`config.mk`:
```
export PLATFORM = ihp-sg13g2
export DESIGN_NAME = xor_cipher_serial
export DESIGN_NICKNAME = d
export VERILOG_FILES = /design/src/rtl/xor_cipher_serial.sv
export SDC_FILE = /design/constraint.sdc
export NUM_CORES = 1
export LEC_CHECK = 0
export ABC_CLOCK_PERIOD_IN_PS = 2300
export BUFFER_PORTS_ARGS = -buffer_cell sg13g2_buf_2
export CAP_MARGIN = 20
export CORE_ASPECT_RATIO = 0.7
export CORE_MARGIN = 20
export CORE_UTILIZATION = 60
export DETAILED_ROUTE_END_ITERATION = 10
export PLACE_DENSITY_LB_ADDON = 0.3
export SYNTH_ARGS = -nofsm -noshare
export SYNTH_HDL_FRONTEND = slang
export SYNTH_SLANG_ARGS = --single-unit
```
`constraint.sdc`:
```
create_clock -name clk -period 2.3 [get_ports clk]
set_input_delay 0.115 -clock clk [delete_from_list [all_inputs] [get_ports clk]]
set_output_delay 0.115 -clock clk [all_outputs]
set_load 0.01 [all_outputs]
```
`src/rtl/xor_cipher_serial.sv`:
```
// Digit-serial XOR cipher: LANE_W bits per cycle over a DATA_W word, plain or IV-seeded chained mode.
// Optional macro XOR_CIPHER_WCOUNT_EN adds a 16-bit delivered-word counter output (word_cnt).
module xor_cipher_serial #(
    parameter int unsigned DATA_W = 8,
    parameter int unsigned LANE_W = 1
) (
    input  logic              clk,
    input  logic              rst_n,
    input  logic              in_valid,
    output logic              in_ready,
    input  logic              in_first,
    input  logic [DATA_W-1:0] data_in,
    input  logic [DATA_W-1:0] key,
    input  logic [DATA_W-1:0] iv,
    input  logic              mode,
    input  logic              decrypt,
    output logic              out_valid,
    input  logic              out_ready,
    output logic [DATA_W-1:0] data_out,
    output logic              busy
`ifdef XOR_CIPHER_WCOUNT_EN
    ,
    output logic [15:0]       word_cnt
`endif
);
    localparam int unsigned NL    = DATA_W / LANE_W;
    localparam int unsigned CNT_W = (NL > 1) ? $clog2(NL) : 1;

    if (DATA_W % LANE_W != 0) begin : g_bad_lane
        $error("DATA_W must be a multiple of LANE_W");
    end

    typedef enum logic [1:0] {StIdle, StProc, StHold} state_e;

    state_e            state_q;
    logic [DATA_W-1:0] data_q;
    logic [DATA_W-1:0] key_q;
    logic [DATA_W-1:0] chain_q;
    logic              mode_q;
    logic              decrypt_q;
    logic [CNT_W-1:0]  lane_cnt_q;
    logic [LANE_W-1:0] lane_res;

    assign in_ready = (state_q == StIdle);
    assign busy     = (state_q != StIdle);

    always_comb begin
        lane_res = data_q[lane_cnt_q*LANE_W +: LANE_W] ^ key_q[lane_cnt_q*LANE_W +: LANE_W];
        if (mode_q) begin
            lane_res = lane_res ^ chain_q[lane_cnt_q*LANE_W +: LANE_W];
        end
    end

    always_ff @(posedge clk or negedge rst_n) begin
        if (!rst_n) begin
            state_q    <= StIdle;
            data_q     <= '0;
            key_q      <= '0;
            chain_q    <= '0;
            mode_q     <= 1'b0;
            decrypt_q  <= 1'b0;
            lane_cnt_q <= '0;
            out_valid  <= 1'b0;
            data_out   <= '0;
`ifdef XOR_CIPHER_WCOUNT_EN
            word_cnt   <= '0;
`endif
        end else begin
            unique case (state_q)
                StIdle: begin
                    if (in_valid) begin
                        data_q     <= data_in;
                        key_q      <= key;
                        mode_q     <= mode;
                        decrypt_q  <= decrypt;
                        if (in_first) begin
                            chain_q <= iv;
`ifdef XOR_CIPHER_WCOUNT_EN
                            word_cnt <= '0;
`endif
                        end
                        data_out   <= '0;
                        lane_cnt_q <= '0;
                        state_q    <= StProc;
                    end
                end
                StProc: begin
                    data_out[lane_cnt_q*LANE_W +: LANE_W] <= lane_res;
                    if (lane_cnt_q == CNT_W'(NL - 1)) begin
                        out_valid <= 1'b1;
                        state_q   <= StHold;
                    end else begin
                        lane_cnt_q <= lane_cnt_q + CNT_W'(1);
                    end
                end
                StHold: begin
                    if (out_ready) begin
                        // Chain always follows the ciphertext side of the transform.
                        chain_q   <= decrypt_q ? data_q : data_out;
                        out_valid <= 1'b0;
                        state_q   <= StIdle;
`ifdef XOR_CIPHER_WCOUNT_EN
                        word_cnt  <= word_cnt + 16'd1;
`endif
                    end
                end
                default: state_q <= StIdle;
            endcase
        end
    end
endmodule

```
=== Yosys cells after proc, flatten, opt, wreduce, memory -nomap -nowiden ===
Cells that the tools add are included.

* Bits in registers: 40
* Input bits: 31
* Output and inout port bits: 11

* Add/subtract/negate cells: 1
* $lt $le $gt $ge: 2
* Equal/unequal tests: 8
* Shift-type cells: 3
* Muxes and demuxes: 21
* Bitwise operators: 2
* Reductions and logical operators: 12

{| class="wikitable"
|+ Operators with widths
! cell !! count
|-
| $mux W8 || 5
|-
| $pmux W8 S2 || 2
|-
| $shiftx A8 B4 Y1 || 3
|-
| $reduce_and A3 Y1 || 3
|-
| $bwmux W8 || 1
|-
| $ne A2 B2 Y1 const B || 4
|-
| $reduce_bool A2 Y1 || 4
|-
| $mux W2 || 3
|-
| $mux W3 || 2
|-
| $pmux W2 S3 || 1
|-
| $pmux W3 S2 || 1
|-
| $lt A3 B4 Y1 const B || 1
|-
| $mux W1 || 4
|-
| $reduce_and A2 Y1 || 2
|-
| $reduce_and A4 Y1 || 1
|-
| $add A3 B1 Y3 const B || 1
|-
| $demux W1 S3 || 1
|-
| $eq A3 B3 Y1 const B || 1
|-
| $ge A3 B1 Y1 const B || 1
|-
| $eq A2 B1 Y1 const B || 1
|-
| $eq A2 B2 Y1 const B || 1
|-
| $logic_not A2 Y1 || 1
|-
| $ne A2 B1 Y1 const B || 1
|-
| $pmux W1 S2 || 1
|-
| 2 further kinds || 3
|}

=== Logic depth before layout (Yosys ltp) ===
Gate-level depths: netlist of run 1.

* Word-level depth: 6
* Depth in mapped cells: 7
* Gate-level depth less buffers: 5

=== Least setup slack after synthesis of run 1 ===
Ideal clock, no wire load.

* Path kind: reg2reg
* From: register lane_cnt_q[0]
* To: register data_out[7]
* Setup time: 118 ps
* Arrival: 1089 ps
* Data required time: 2182 ps
* Path slack: 1093 ps
* Stages on the path, launching flop included: 7
* Buffers on the path: 1
* Period minus slack after synthesis: 1207 ps
* Path through: dfrbpq_1 -> buf_16 -> mux4_1 -> mux2_2 -> xor2_1 -> xnor2_1 -> a21o_1

* Cells in the longest elaborated chain, start to end: 6

{| class="wikitable"
|+ RTL lines
! element !! line !! RTL
|-
| from (decl) || 41 || <nowiki>logic [CNT_W-1:0] lane_cnt_q;</nowiki>
|-
| from (signal assigned) || 93 || <nowiki>lane_cnt_q <= lane_cnt_q + CNT_W'(1);</nowiki>
|-
| $lt A3 B4 Y1 (implied by the code), or another cell as far along || 88 || <nowiki>data_out[lane_cnt_q*LANE_W +: LANE_W] <= lane_res;</nowiki>
|-
| $logic_and A1 B1 Y1 (implied by the code) or $xor A1 B1 Y1 (tied branches) || 88, 48 ||
|-
| $mux W1 (implied by the code) or $xor A1 B1 Y1 (tied branches) || 88, 50 ||
|-
| $demux W1 S3 or $mux W1 (tied branches) || 88, 49 ||
|-
| $bwmux W8 * || 88 ||
|-
| $pmux W8 S2 * || 69 || <nowiki>unique case (state_q)</nowiki>
|-
| to (signal, indexed assignment) || 88 ||
|-
| to (decl) || 19 || <nowiki>output logic [DATA_W-1:0] data_out,</nowiki>
|}

Mark *: on every way between the ends. The rest lies on a longest branch, timed or not.
A chain may end at the register's enable or synchronous reset.

=== Final worst setup path of run 1 ===
Ends and elaborated chain as after synthesis.

==> results of run 1 <==
## per-layer routing
metal   vias up  routed length [um]  global-route usage  part of all wire
Metal1      765                   -                   -                 -
Metal2      666                3850               0.187              0.55
Metal3       36                2920               0.106              0.42
Metal4        0                 200             0.00341             0.029
Metal5        -                   0                   0                 0
## cell usage in the layout, fill, tap and decap left out
cell | netlist | final
nand2b_1 | 1 | 1
mux2_2 | 1 | 1
a22oi_1 | 2 | 2
a21o_1 | 2 | 2
buf_4 | 0 | 9
and2_1 | 7 | 7
buf_2 | 0 | 41
nor2b_1 | 12 | 12
a21oi_1 | 19 | 19
buf_1 | 6 | 15
mux2_1 | 38 | 38
o21ai_1 | 2 | 2
inv_1 | 8 | 8
or2_2 | 1 | 1
nand2_1 | 6 | 6
nand2_2 | 1 | 1
xor2_1 | 1 | 1
or2_1 | 2 | 2
mux4_1 | 5 | 5
dfrbpq_1 | 40 | 40
nand4_1 | 2 | 2
nor3_1 | 5 | 5
xnor2_1 | 1 | 1
nor2_1 | 12 | 12
## stage by stage
step | utilization | instance area [um2] | cells | hold WS (ps)
detailed placement | 0.715 | 4070 | 224 | 275
finish | 0.738 | 4200 | 233 | 44.6
CTS | 0.738 | 4200 | 233 | 40.3
global placement | 0.715 | 4070 | 224 | 274
global route | 0.738 | 4200 | 233 | 35.4
floorplan | - | 3750 | 177 | 194
## path summary, 6_finish.rpt
check / startpoint / endpoint / slack [ps] / cells after the start
min in group asynchronous: rst_n / chain_q[2]$_DFFE_PN0P_ / 90 / 1
min reg2reg: out_valid$_DFFE_PN0P_ / out_valid$_DFFE_PN0P_ / 290 / 2
max: lane_cnt_q[0]$_DFFE_PN0P_ / data_out[7]$_DFFE_PN0P_ / 580 / 6
max in group asynchronous: rst_n / data_out[1]$_DFFE_PN0P_ / 1700 / 3
max reg2reg: lane_cnt_q[0]$_DFFE_PN0P_ / data_out[7]$_DFFE_PN0P_ / 580 / 6
min: out_ready / out_valid$_DFFE_PN0P_ / 40 / 2
## critical path, stage by stage (launching register included)
cell	delay (ps)
dfrbpq_1	330
buf_1	240
mux4_1	270
mux2_2	140
xor2_1	110
xnor2_1	320
a21o_1	200
## cell families after synthesis
logic type	after synthesis
AND/OR/NAND/NOR	49
multiplexers	44
flip-flops	40
AO/OA/AOI/OAI	25
buffers and inverters	17
XOR/XNOR	2
## state kept, by name, indices dropped and copies added, names as in the netlist
name        flops
chain_q         8
state_q         2
decrypt_q       1
mode_q          1
key_q           8
data_q          8
data_out        8
out_valid       1
lane_cnt_q      3
## area by class of cell
| class | instances | share of cell area |
|---|---|---|
| Inverter | 8 | 0.0104 |
| Clock buffer | 9 | 0.0311 |
| Sequential cell | 40 | 0.467 |
| Timing Repair Buffer | 56 | 0.114 |
| Multi-Input combinational cell | 120 | 0.378 |
## power by group
| part | internal (mW) | switching (mW) |
|---|---|---|
| Sequential | 1.39 | 0.187 |
| Clock | 0.143 | 0.144 |
| Combinational | 0.553 | 0.438 |
| Total | 2.09 | 0.768 |
==> metrics.md, run 1 <==
| Metric | Value |
|---|---|
| Clock slew seen by the registers of the worst setup and hold paths | 40 ps |
| Top cell type's share of synthesized area | 0.523 |
| Post-synthesis xor/xnor area fraction | 0.00775 |
| Max-fanout violation count | 0 |
| Critical Path Fanout Max | 8 |
| Worst relative slew slack | 0.823 |
| WL/cell | 29.9 um |
| Area taken by multi-input logic gates | 1590 um2 |
| Fmax | ~0.58 GHz |
| Routability Congestion | 0.503 |
| Setup TNS | 0 ps |
| Chip width | 134 um |
| Sequential-to-total area share from yosys stat | 0.523 |
| Die area | 14300 um2 |
| Largest cells by area after synthesis | dfrbpq_1 (52%), mux2_1 (18%), mux4_1 (5.1%), a21oi_1 (4.6%), nor2b_1 (2.9%) |
| Share of cells above drive strength 1 | 0.227 |
| Final period utilization | 0.749 |
| Io pins | 42 |
| Port bufs | 41 |
| Diodes inserted | 0 |
| Setup crit start kind | register |
| Post-route DRC violation count | 0 |
| Worst-margin pin slew | ~440 ps |
| Die span in y | 106 um |
| Syn avg cell area | 21.2 um2 |
| Total global-route track usage | 0.0711 |
| Count leader, synth | dfrbpq_1 |
| VDD IR-drop max | roughly 4.9 mV |
| Drt first pass iters | 4 |
| Tap cells | 0 |
| Post-synthesis cell type count | 24 |
| H-tree depth | 3 |
| Mapped Cells | roughly 180 |
| Leakage power | 121 nW |
| Total CTS buffers | 9 |
| Post-synth top area cell | dfrbpq_1 |
| CTS Root Cell | buf_4 |
| Total power | 2.86 mW |
| Layout net count | 266 |
| Min-Delay Path Class | input port to register |
| Register area | 1960 um2 |
| Final wirelength | 6970 um |
| WP data arrival | 1830 ps |
| CTS tree | built |
| Clock sinks | 40 |
| Layout area overhead | 12.1% |
| Status | finished clean |
| Power density cells | 680 nW/um2 |
| Fillcell total | 248 |
| Most used DFF post-synth | dfrbpq_1 |
| Initial Util | 0.658 |
| RSZ-0062 raised after global routing | false |
| Final min period | 1720 ps |
| Row cnt | 16 |
| Setup violations, final | 0 |
| PnR worst setup slack | 576 ps |
| Post-synthesis register bit count | 40 |
| Grt total ovfl | 0 |
| Setup WS pre-CTS | 612 ps |
| DP Wirelength | ~5700 um |
| Mux contribution to synthesized area | 0.240 |
| WS Path Type | register to register |
| Syn nets | approximately 210 |
| # hold bufs at CTS | 0 |
| Vias per Instance | 6.30 |
| Syn Std Cell Area | 3750 um2 |
| DR vias | 1467 |
| Antenna-violating nets left | 0 |
| Pins over their slew limit | 0 |
| Yosys warns | 1 |
| Vias in the first global route | 1555 |
| First-pass GRT wire length | 10800 um |
| Max Clock Skew | 3.81 ps |
| Core ar. | around 5700 um2 |
| Drt first-iter violations | ~110 |
| Crit path capture type | register |
| Most instantiated cells after synthesis | dfrbpq_1 (40), mux2_1 (38), a21oi_1 (19) |
| CTS resizes | 0 |
| Main combinational cell family by area after synthesis | multiplexers |
| Largest net degree at the start of global routing | 9 |
| Compound-Gate Fraction of Synth Area | 0.0634 |
| Initial antenna violation count | 0 |
| Clk Latency, worst-skew pair | approximately 220 ps |
| Critical Path RT | 2400 ps |
| Area share of and/or/nand/nor cells after synthesis | 0.112 |
| Clock buffer depth | 2 |
| Max-Cap Viols | 0 |
| Final hold violation count | 0 |
| Post-CTS setup buffers | 0 |
No activity file was read; power rests on OpenSTA's default activity.
==> run 2: changes to the inputs <==
--- a/config.mk
+++ b/config.mk
@@ -5,12 +5,13 @@
 export SDC_FILE = /design/constraint.sdc
 export NUM_CORES = 1
 export LEC_CHECK = 0
-export ABC_CLOCK_PERIOD_IN_PS = 2300
+export ABC_AREA = 1
+export ABC_CLOCK_PERIOD_IN_PS = 1500
 export BUFFER_PORTS_ARGS = -buffer_cell sg13g2_buf_2
 export CAP_MARGIN = 20
 export CORE_ASPECT_RATIO = 0.7
 export CORE_MARGIN = 20
-export CORE_UTILIZATION = 60
+export CORE_UTILIZATION = 50
 export DETAILED_ROUTE_END_ITERATION = 10
 export PLACE_DENSITY_LB_ADDON = 0.3
 export SYNTH_ARGS = -nofsm -noshare
==> constraint.sdc (replaced) <==
create_clock -name clk -period 1.5 [get_ports clk]
set_input_delay 0.075 -clock clk [delete_from_list [all_inputs] [get_ports clk]]
set_output_delay 0.075 -clock clk [all_outputs]
set_load 0.01 [all_outputs]
==> run 2 against run 1 <==
Compared with the run above: combinational power is 54% higher; final cell count is 37% higher; sequential cell count unchanged; via count is 25% higher; critical endpoint is now data_out[2]$_DFFE_PN0P_; worst hold slack got worse by 11 ps; die area rose by 17%; maximum frequency is 30% higher; non-clock buffer count increased by 10; core utilization fell by 11 points.
==> metrics.md, run 2 <==
| Metric | Value |
|---|---|
| Status | finished clean |
| Largest cells by area after synthesis | dfrbpq_1 (50%), nand2_1 (10%), mux2_1 (7.4%), nor2_1 (4.4%), o21ai_1 (4.2%) |
| Critical Path RT | 1610 ps |
| Fmax | 0.754 GHz |
| Pins over their slew limit | 0 |
| DP Wirelength | 6180 um |
| Crit path largest cell delay | 210 ps |
| Worst relative slew slack | 0.907 |
| Worst-path cell chain | buf_1 -> nor2_2 -> nand2_1 -> nand2_1 -> nand2_2 -> nand3_1 -> inv_1 -> nand2_2 -> nand3_1 -> nand2_2 -> nand2_1 -> nand2_1 |
| First-pass GRT wire length | 12200 um |
| H-tree depth | 3 |
| Final wirelength | 7640 um |
| Final hold violation count | 0 |
| Die area | between 15000 and 20000 um2 |
| Most frequent cells in the layout | nand2_1 (54), buf_2 (41), dfrbpq_1 (40) |
| Clock sinks | 40 |
| Leakage power | 194 nW |
| Post-route DRC violation count | 0 |
| Sw frac | 0.316 |
| Buffers and inverters on the worst path | 2 |
| Post-CTS setup buffers | 0 |
| Fin cells | 319 |
| DR vias | 1836 |
| Comb pwr share | 0.353 |
| Fin area | 4510 um2 |
| Yosys warns | 1 |
| Drt first pass iters | 4 |
| Post-synthesis register bit count | 40 |
| CTS Root Cell | buf_4 |
| Grt total ovfl | 0 |
| Initial antenna violation count | 0 |
| Total CTS buffers | 9 |
| Final min period | 1330 ps |
| Sw power | around 1.4 mW |
| VDD IR-drop max | 8.82 mV |
| Min-Delay Path Class | input port to async pin |
| Diodes inserted | 0 |
| Top cell by count, worst path | nand2_1 |
| Layout area overhead | 15.2% |
| Sequential-to-total area share from yosys stat | 0.500 |
| Post-synth top area cell | dfrbpq_1 |
| Max-fanout violation count | 0 |
| WS Path Type | register to register |
| Row cnt | 18 |
| Routability Congestion | 0.536 |
| Crit. Startpoint | lane_cnt_q[0]$_DFFE_PN0P_ |
| Share of cells above drive strength 1 | 0.223 |
| Placed Cells | 307 |
| Critical Path Fanout Max | 8 |
| Die span in y | 114 um |
| Max Clock Skew | 4.49 ps |
| Final period utilization | 0.884 |
| Post-synthesis cell type count | 24 |
| Family with the most delay on the worst path | simple AND/OR/NAND/NOR gates |
| Slowest-stage cell, CP | dfrbpq_1 |
| RSZ-0062 raised after global routing | false |
| Clock power frac | 0.102 |
| Io pins | 42 |
| Antenna-violating nets left | 0 |
| Syn avg cell area | 15.6 um2 |
| WL/cell | between 20 and 25 um |
| Setup TNS | 0 ps |
| Clock buffer depth | 2 |
| Setup WS pre-CTS | 197 ps |
| Setup crit start kind | register |
| WP data arrival | about 1400 ps |
| Tap cells | 0 |
| Drt first-iter violations | 94 |
| Count leader, synth | nand2_1 |
| Mapped Cells | approximately 250 |
| Most instantiated cells after synthesis | nand2_1 (54), dfrbpq_1 (40), nor2_1 (24) |
| Vias in the first global route | 1925 |
| Port bufs | 41 |
| Reg power frac | 0.545 |
| Setup violations, final | 0 |
| RR Startpoint | lane_cnt_q[0]$_DFFE_PN0P_ |
| CTS tree | built |
| Area post-placement | 4330 um2 |
| Chip width | around 150 um |
| Power density cells | 961 nW/um2 |
| Clock slew seen by the registers of the worst setup and hold paths | around 40 ps |
| Largest net degree at the start of global routing | 9 |
| Layout net count | 352 |
| Most used DFF post-synth | dfrbpq_1 |
| Most common cell after layout, fill and taps aside | nand2_1 |
| Crit path capture type | register |
| Metal4 WL | 150 um |
| Worst-margin pin slew | ~230 ps |
| Wire length on Metal2 | 3400 um |
| Syn Std Cell Area | between 3000 and 4000 um2 |
| Vias per Instance | 5.76 |
| Final hold slack | between 30 and 40 ps |
| Core ar. | a little over 7000 um2 |
| Top cell type's share of synthesized area | 0.500 |
| PnR worst setup slack | 175 ps |
| Initial Util | 0.545 |
| Metal3 wire len | 4100 um |
| Max-Cap Viols | 0 |
| Clk Latency, worst-skew pair | 230 ps |
| Syn nets | between 200 and 300 |
| Cell Int Power | 2.97 mW |
| Total global-route track usage | 0.0676 |
## run 2: cell count changes in the layout (fill, tap and decap cells not counted), moves of 6 or more
| cell | previous run | this run |
|---|---|---|
| nor2b_1 | 12 | 1 |
| nand2_1 | 6 | 54 |
| nand3_1 | 0 | 11 |
| nand3b_1 | 0 | 6 |
| nand2_2 | 1 | 10 |
| o21ai_1 | 2 | 18 |
| nor2_1 | 12 | 24 |
| and2_1 | 7 | 0 |
| inv_1 | 8 | 23 |
| mux2_1 | 38 | 16 |
| buf_1 | 15 | 22 |
## run 2: path summary, 6_finish.rpt
path / slack, ps / endpoint / depth (start not counted)
setup / recovery: 170 / data_out[2]$_DFFE_PN0P_ / 12
hold / removal: 30 / chain_q[5]$_DFFE_PN0P_ / 1
setup reg to reg: 170 / data_out[2]$_DFFE_PN0P_ / 12
hold reg to reg: 300 / chain_q[0]$_DFFE_PN0P_ / 2
max in group asynchronous: 950 / data_q[0]$_DFFE_PN0P_ / 3
min in group clk: 30 / key_q[4]$_DFFE_PN0P_ / 2
## run 2: logic make-up after synthesis
logic type	synth area share
compound gates	0.0945
buf+inv	0.0755
flops	0.500
mux	0.0741
simple gates	0.255
## run 2: layout make-up
type | instances | area, um2
fillers | 372 | 2670
flip-flops and latches | 40 | 1960
multi-input cells | 175 | 1660
repair buffers | 66 | 581
inverters | 29 | 180
clock buffers | 9 | 131
## run 2: power by group through the flow
| stage | Combinational [mW] | Sequential [mW] | Clock, mW |
|---|---|---|---|
| after CTS | 1.52 | 2.37 | 0.455 |
| after detailed placement | 1.51 | 2.39 | 0 |
| after global routing | 1.71 | 2.41 | 0.493 |
| after global placement | 1.48 | 2.38 | 0 |
| final | 1.53 | 2.36 | 0.441 |
| after floorplan | 1.17 | 2.30 | 0 |
## run 2: metrics by stage
step	utilization	total power [mW]
6_report	0.628	4.34
5_1_grt	0.628	4.62
4_1_cts	0.628	4.35
3_5_place_dp	0.603	3.90
3_3_place_gp	0.603	3.86
2_1_floorplan	-	3.47
## run 2: timing repair
| action | in CTS | in global routing |
|---|---|---|
| gates resized for setup | 0 | 0 |
| hold endpoints to repair | 3 | 0 |
| endpoints found under the setup margin | 0 | 0 |
| hold buffers | 3 | 0 |
## run 2: routing by layer
layer   vias to the layer above  track usage  part of all wire
Metal5                        -            0                 0
Metal4                        0            0             0.020
Metal3                       27        0.125              0.54
Metal2                      820        0.149              0.44
Metal1                      989            -                 -
## run 2: worst reg2reg max path: stages, from the launching register on
cell	delay [ps]
dfrbpq_1	210
buf_1	170
nor2_2	120
nand2_1	50
nand2_1	60
nand2_2	30
nand3_1	130
inv_1	70
nand2_2	60
nand3_1	60
nand2_2	140
nand2_1	60
nand2_1	50
==> run 3: changes to the inputs <==
==> constraint.sdc (replaced) <==
create_clock -name clk -period 1.5 [get_ports clk]
set_input_delay 0.15 -clock clk [delete_from_list [all_inputs] [get_ports clk]]
set_output_delay 0.15 -clock clk [all_outputs]
set_load 0.01 [all_outputs]
==> run 3 against run 2 <==
Compared with the run above: sequential cell count is the same; first-iteration DRC count shrank 6.4%; die area is the same; largest power group unchanged.
==> metrics.md, run 3 (same netlist as run 2, synthesis figures left out) <==
| Metric | Value |
|---|---|
| Initial antenna violation count | 0 |
| Metal3 Track Usage GR | 0.125 |
| Initial Util | 0.545 |
| Share of cells above drive strength 1 | 0.225 |
| Critical Path Fanout Max | 8 |
| Final period utilization | 0.884 |
| Reg power frac | 0.546 |
| Final hold violation count | 0 |
| Most frequent cells in the layout | nand2_1 (54), buf_2 (41), dfrbpq_1 (40) |
| Fin area | 4460 um2 |
| Routability Congestion | 0.536 |
| DR vias | roughly 1800 |
| Leakage power | 195 nW |
| # hold bufs at CTS | 0 |
| Power density cells | approximately 970 nW/um2 |
| Total power | 4.33 mW |
| Pins over their slew limit | 0 |
| Critical Path RT | 1610 ps |
| Antenna-violating nets left | 0 |
| Tap cells | 0 |
| Sw power | 1.37 mW |
| Comb pwr share | 0.353 |
| Area post-placement | 4330 um2 |
| WL/cell | 24.1 um |
| Setup crit start kind | register |
| Setup TNS | 0 ps |
| Final min period | 1330 ps |
| Die area | 16600 um2 |
| Setup violations, final | 0 |
| Drt first pass iters | 4 |
| Vias in the first global route | 1915 |
| CTS tree | built |
| Clock power frac | 0.102 |
| WS Path Type | register to register |
| Clock sinks | 40 |
| GRT busiest layer | Metal2 |
| GR Util Metal4 | 0 |
| Max-fanout violation count | 0 |
| Clock slew seen by the registers of the worst setup and hold paths | 40 ps |
| Diodes inserted | 0 |
| Status | finished clean |
| Layout area overhead | 13.9% |
| Clock buffer depth | 2 |
| Post-route DRC violation count | 0 |
| CTS Root Cell | buf_4 |
| Layout net count | 349 |
| RSZ-0062 raised after global routing | false |
| Vias per Instance | 5.78 |
| Max Clock Skew | 4.68 ps |
| Chip width | 146 um |
| Total global-route track usage | 0.0676 |
| Core ar. | 7190 um2 |
| Cell Int Power | 2.96 mW |
| Largest net degree at the start of global routing | 9 |
| H-tree depth | 3 |
| Post-CTS setup buffers | 0 |
| Drt first-iter violations | 88 |
| Die span in y | between 100 and 150 um |
| Io pins | 42 |
| Fmax | 0.754 GHz |
| DP Wirelength | between 6000 and 7000 um |
| Final wirelength | 7610 um |
| Worst-margin pin slew | 233 ps |
| WP data arrival | roughly 1400 ps |
| VDD IR-drop max | 8.82 mV |
| Most common cell after layout, fill and taps aside | nand2_1 |
| Row cnt | 18 |
| Clk Latency, worst-skew pair | 230 ps |
| Fillcell total | 378 |
| Crit path capture type | register |
| First-pass GRT wire length | roughly 12000 um |
| Port bufs | 41 |
| Final hold slack | 83.1 ps |
| Grt total ovfl | 0 |
| Worst relative slew slack | 0.907 |
| Min-Delay Path Class | input port to register |
| CTS resizes | 0 |
| Sw frac | 0.316 |
| GRT Metal2 Usage | 0.148 |
| Total CTS buffers | 9 |
| Max-Cap Viols | 0 |
==> run 3: cell types whose count changed in the layout (fill, tap and decap cells not counted), sizes merged <==
| cell | delta |
|---|---|
| dlygate4sd3 | -3 |
==> run 3: final timing paths <==
check | slack, ps | depth (start not counted) | end | start
min | 80 | 2 | state_q[1]$_DFFE_PN0P_ | out_ready
min in group asynchronous | 110 | 1 | chain_q[5]$_DFFE_PN0P_ | rst_n
min reg2reg | 300 | 2 | chain_q[0]$_DFFE_PN0P_ | chain_q[0]$_DFFE_PN0P_
max in group asynchronous | 880 | 3 | data_q[0]$_DFFE_PN0P_ | rst_n
max | 170 | 12 | data_out[2]$_DFFE_PN0P_ | lane_cnt_q[0]$_DFFE_PN0P_
max reg2reg | 170 | 12 | data_out[2]$_DFFE_PN0P_ | lane_cnt_q[0]$_DFFE_PN0P_
==> run 3: through the flow <==
step | util | instances | setup WS [ps]
floorplan | - | 251 | 457
global placement | 0.603 | 307 | 259
detailed placement | 0.603 | 307 | 197
CTS | 0.621 | 316 | 174
global route | 0.621 | 316 | 38.2
finish | 0.621 | 316 | 174
==> run 3: final cells by class <==
| type | count | area (um2) | area share |
|---|---|---|---|
| repair buffers | 63 | 532 | 0.119 |
| flip-flops and latches | 40 | 1960 | 0.439 |
| inverters | 29 | 180 | 0.0403 |
| multi-input cells | 175 | 1660 | 0.372 |
| clock buffers | 9 | 131 | 0.0293 |
==> run 3: layer usage <==
metal	up-vias	share of wire	wire length (um)
Metal1	984	-	-
Metal2	816	0.44	3360
Metal4	0	0.019	143
Metal3	25	0.54	4100
Metal5	-	0	0
==> run 3: critical path, cell delays in order, from the launching register on <==
cell,delay [ps]
dfrbpq_1,210
buf_1,170
nor2_2,120
nand2_1,50
nand2_1,60
nand2_2,30
nand3_1,130
inv_1,70
nand2_2,60
nand3_1,60
nand2_2,140
nand2_1,60
nand2_1,50
==> run 3: power by group through the flow <==
stage          Sequential (mW)  Combinational [mW]  Clock, mW
5_1_grt                   2.41                1.71      0.493
3_5_place_dp              2.39                1.51          0
2_1_floorplan             2.30                1.17          0
3_3_place_gp              2.38                1.48          0
4_1_cts                   2.37                1.52      0.455
6_report                  2.36                1.53      0.440
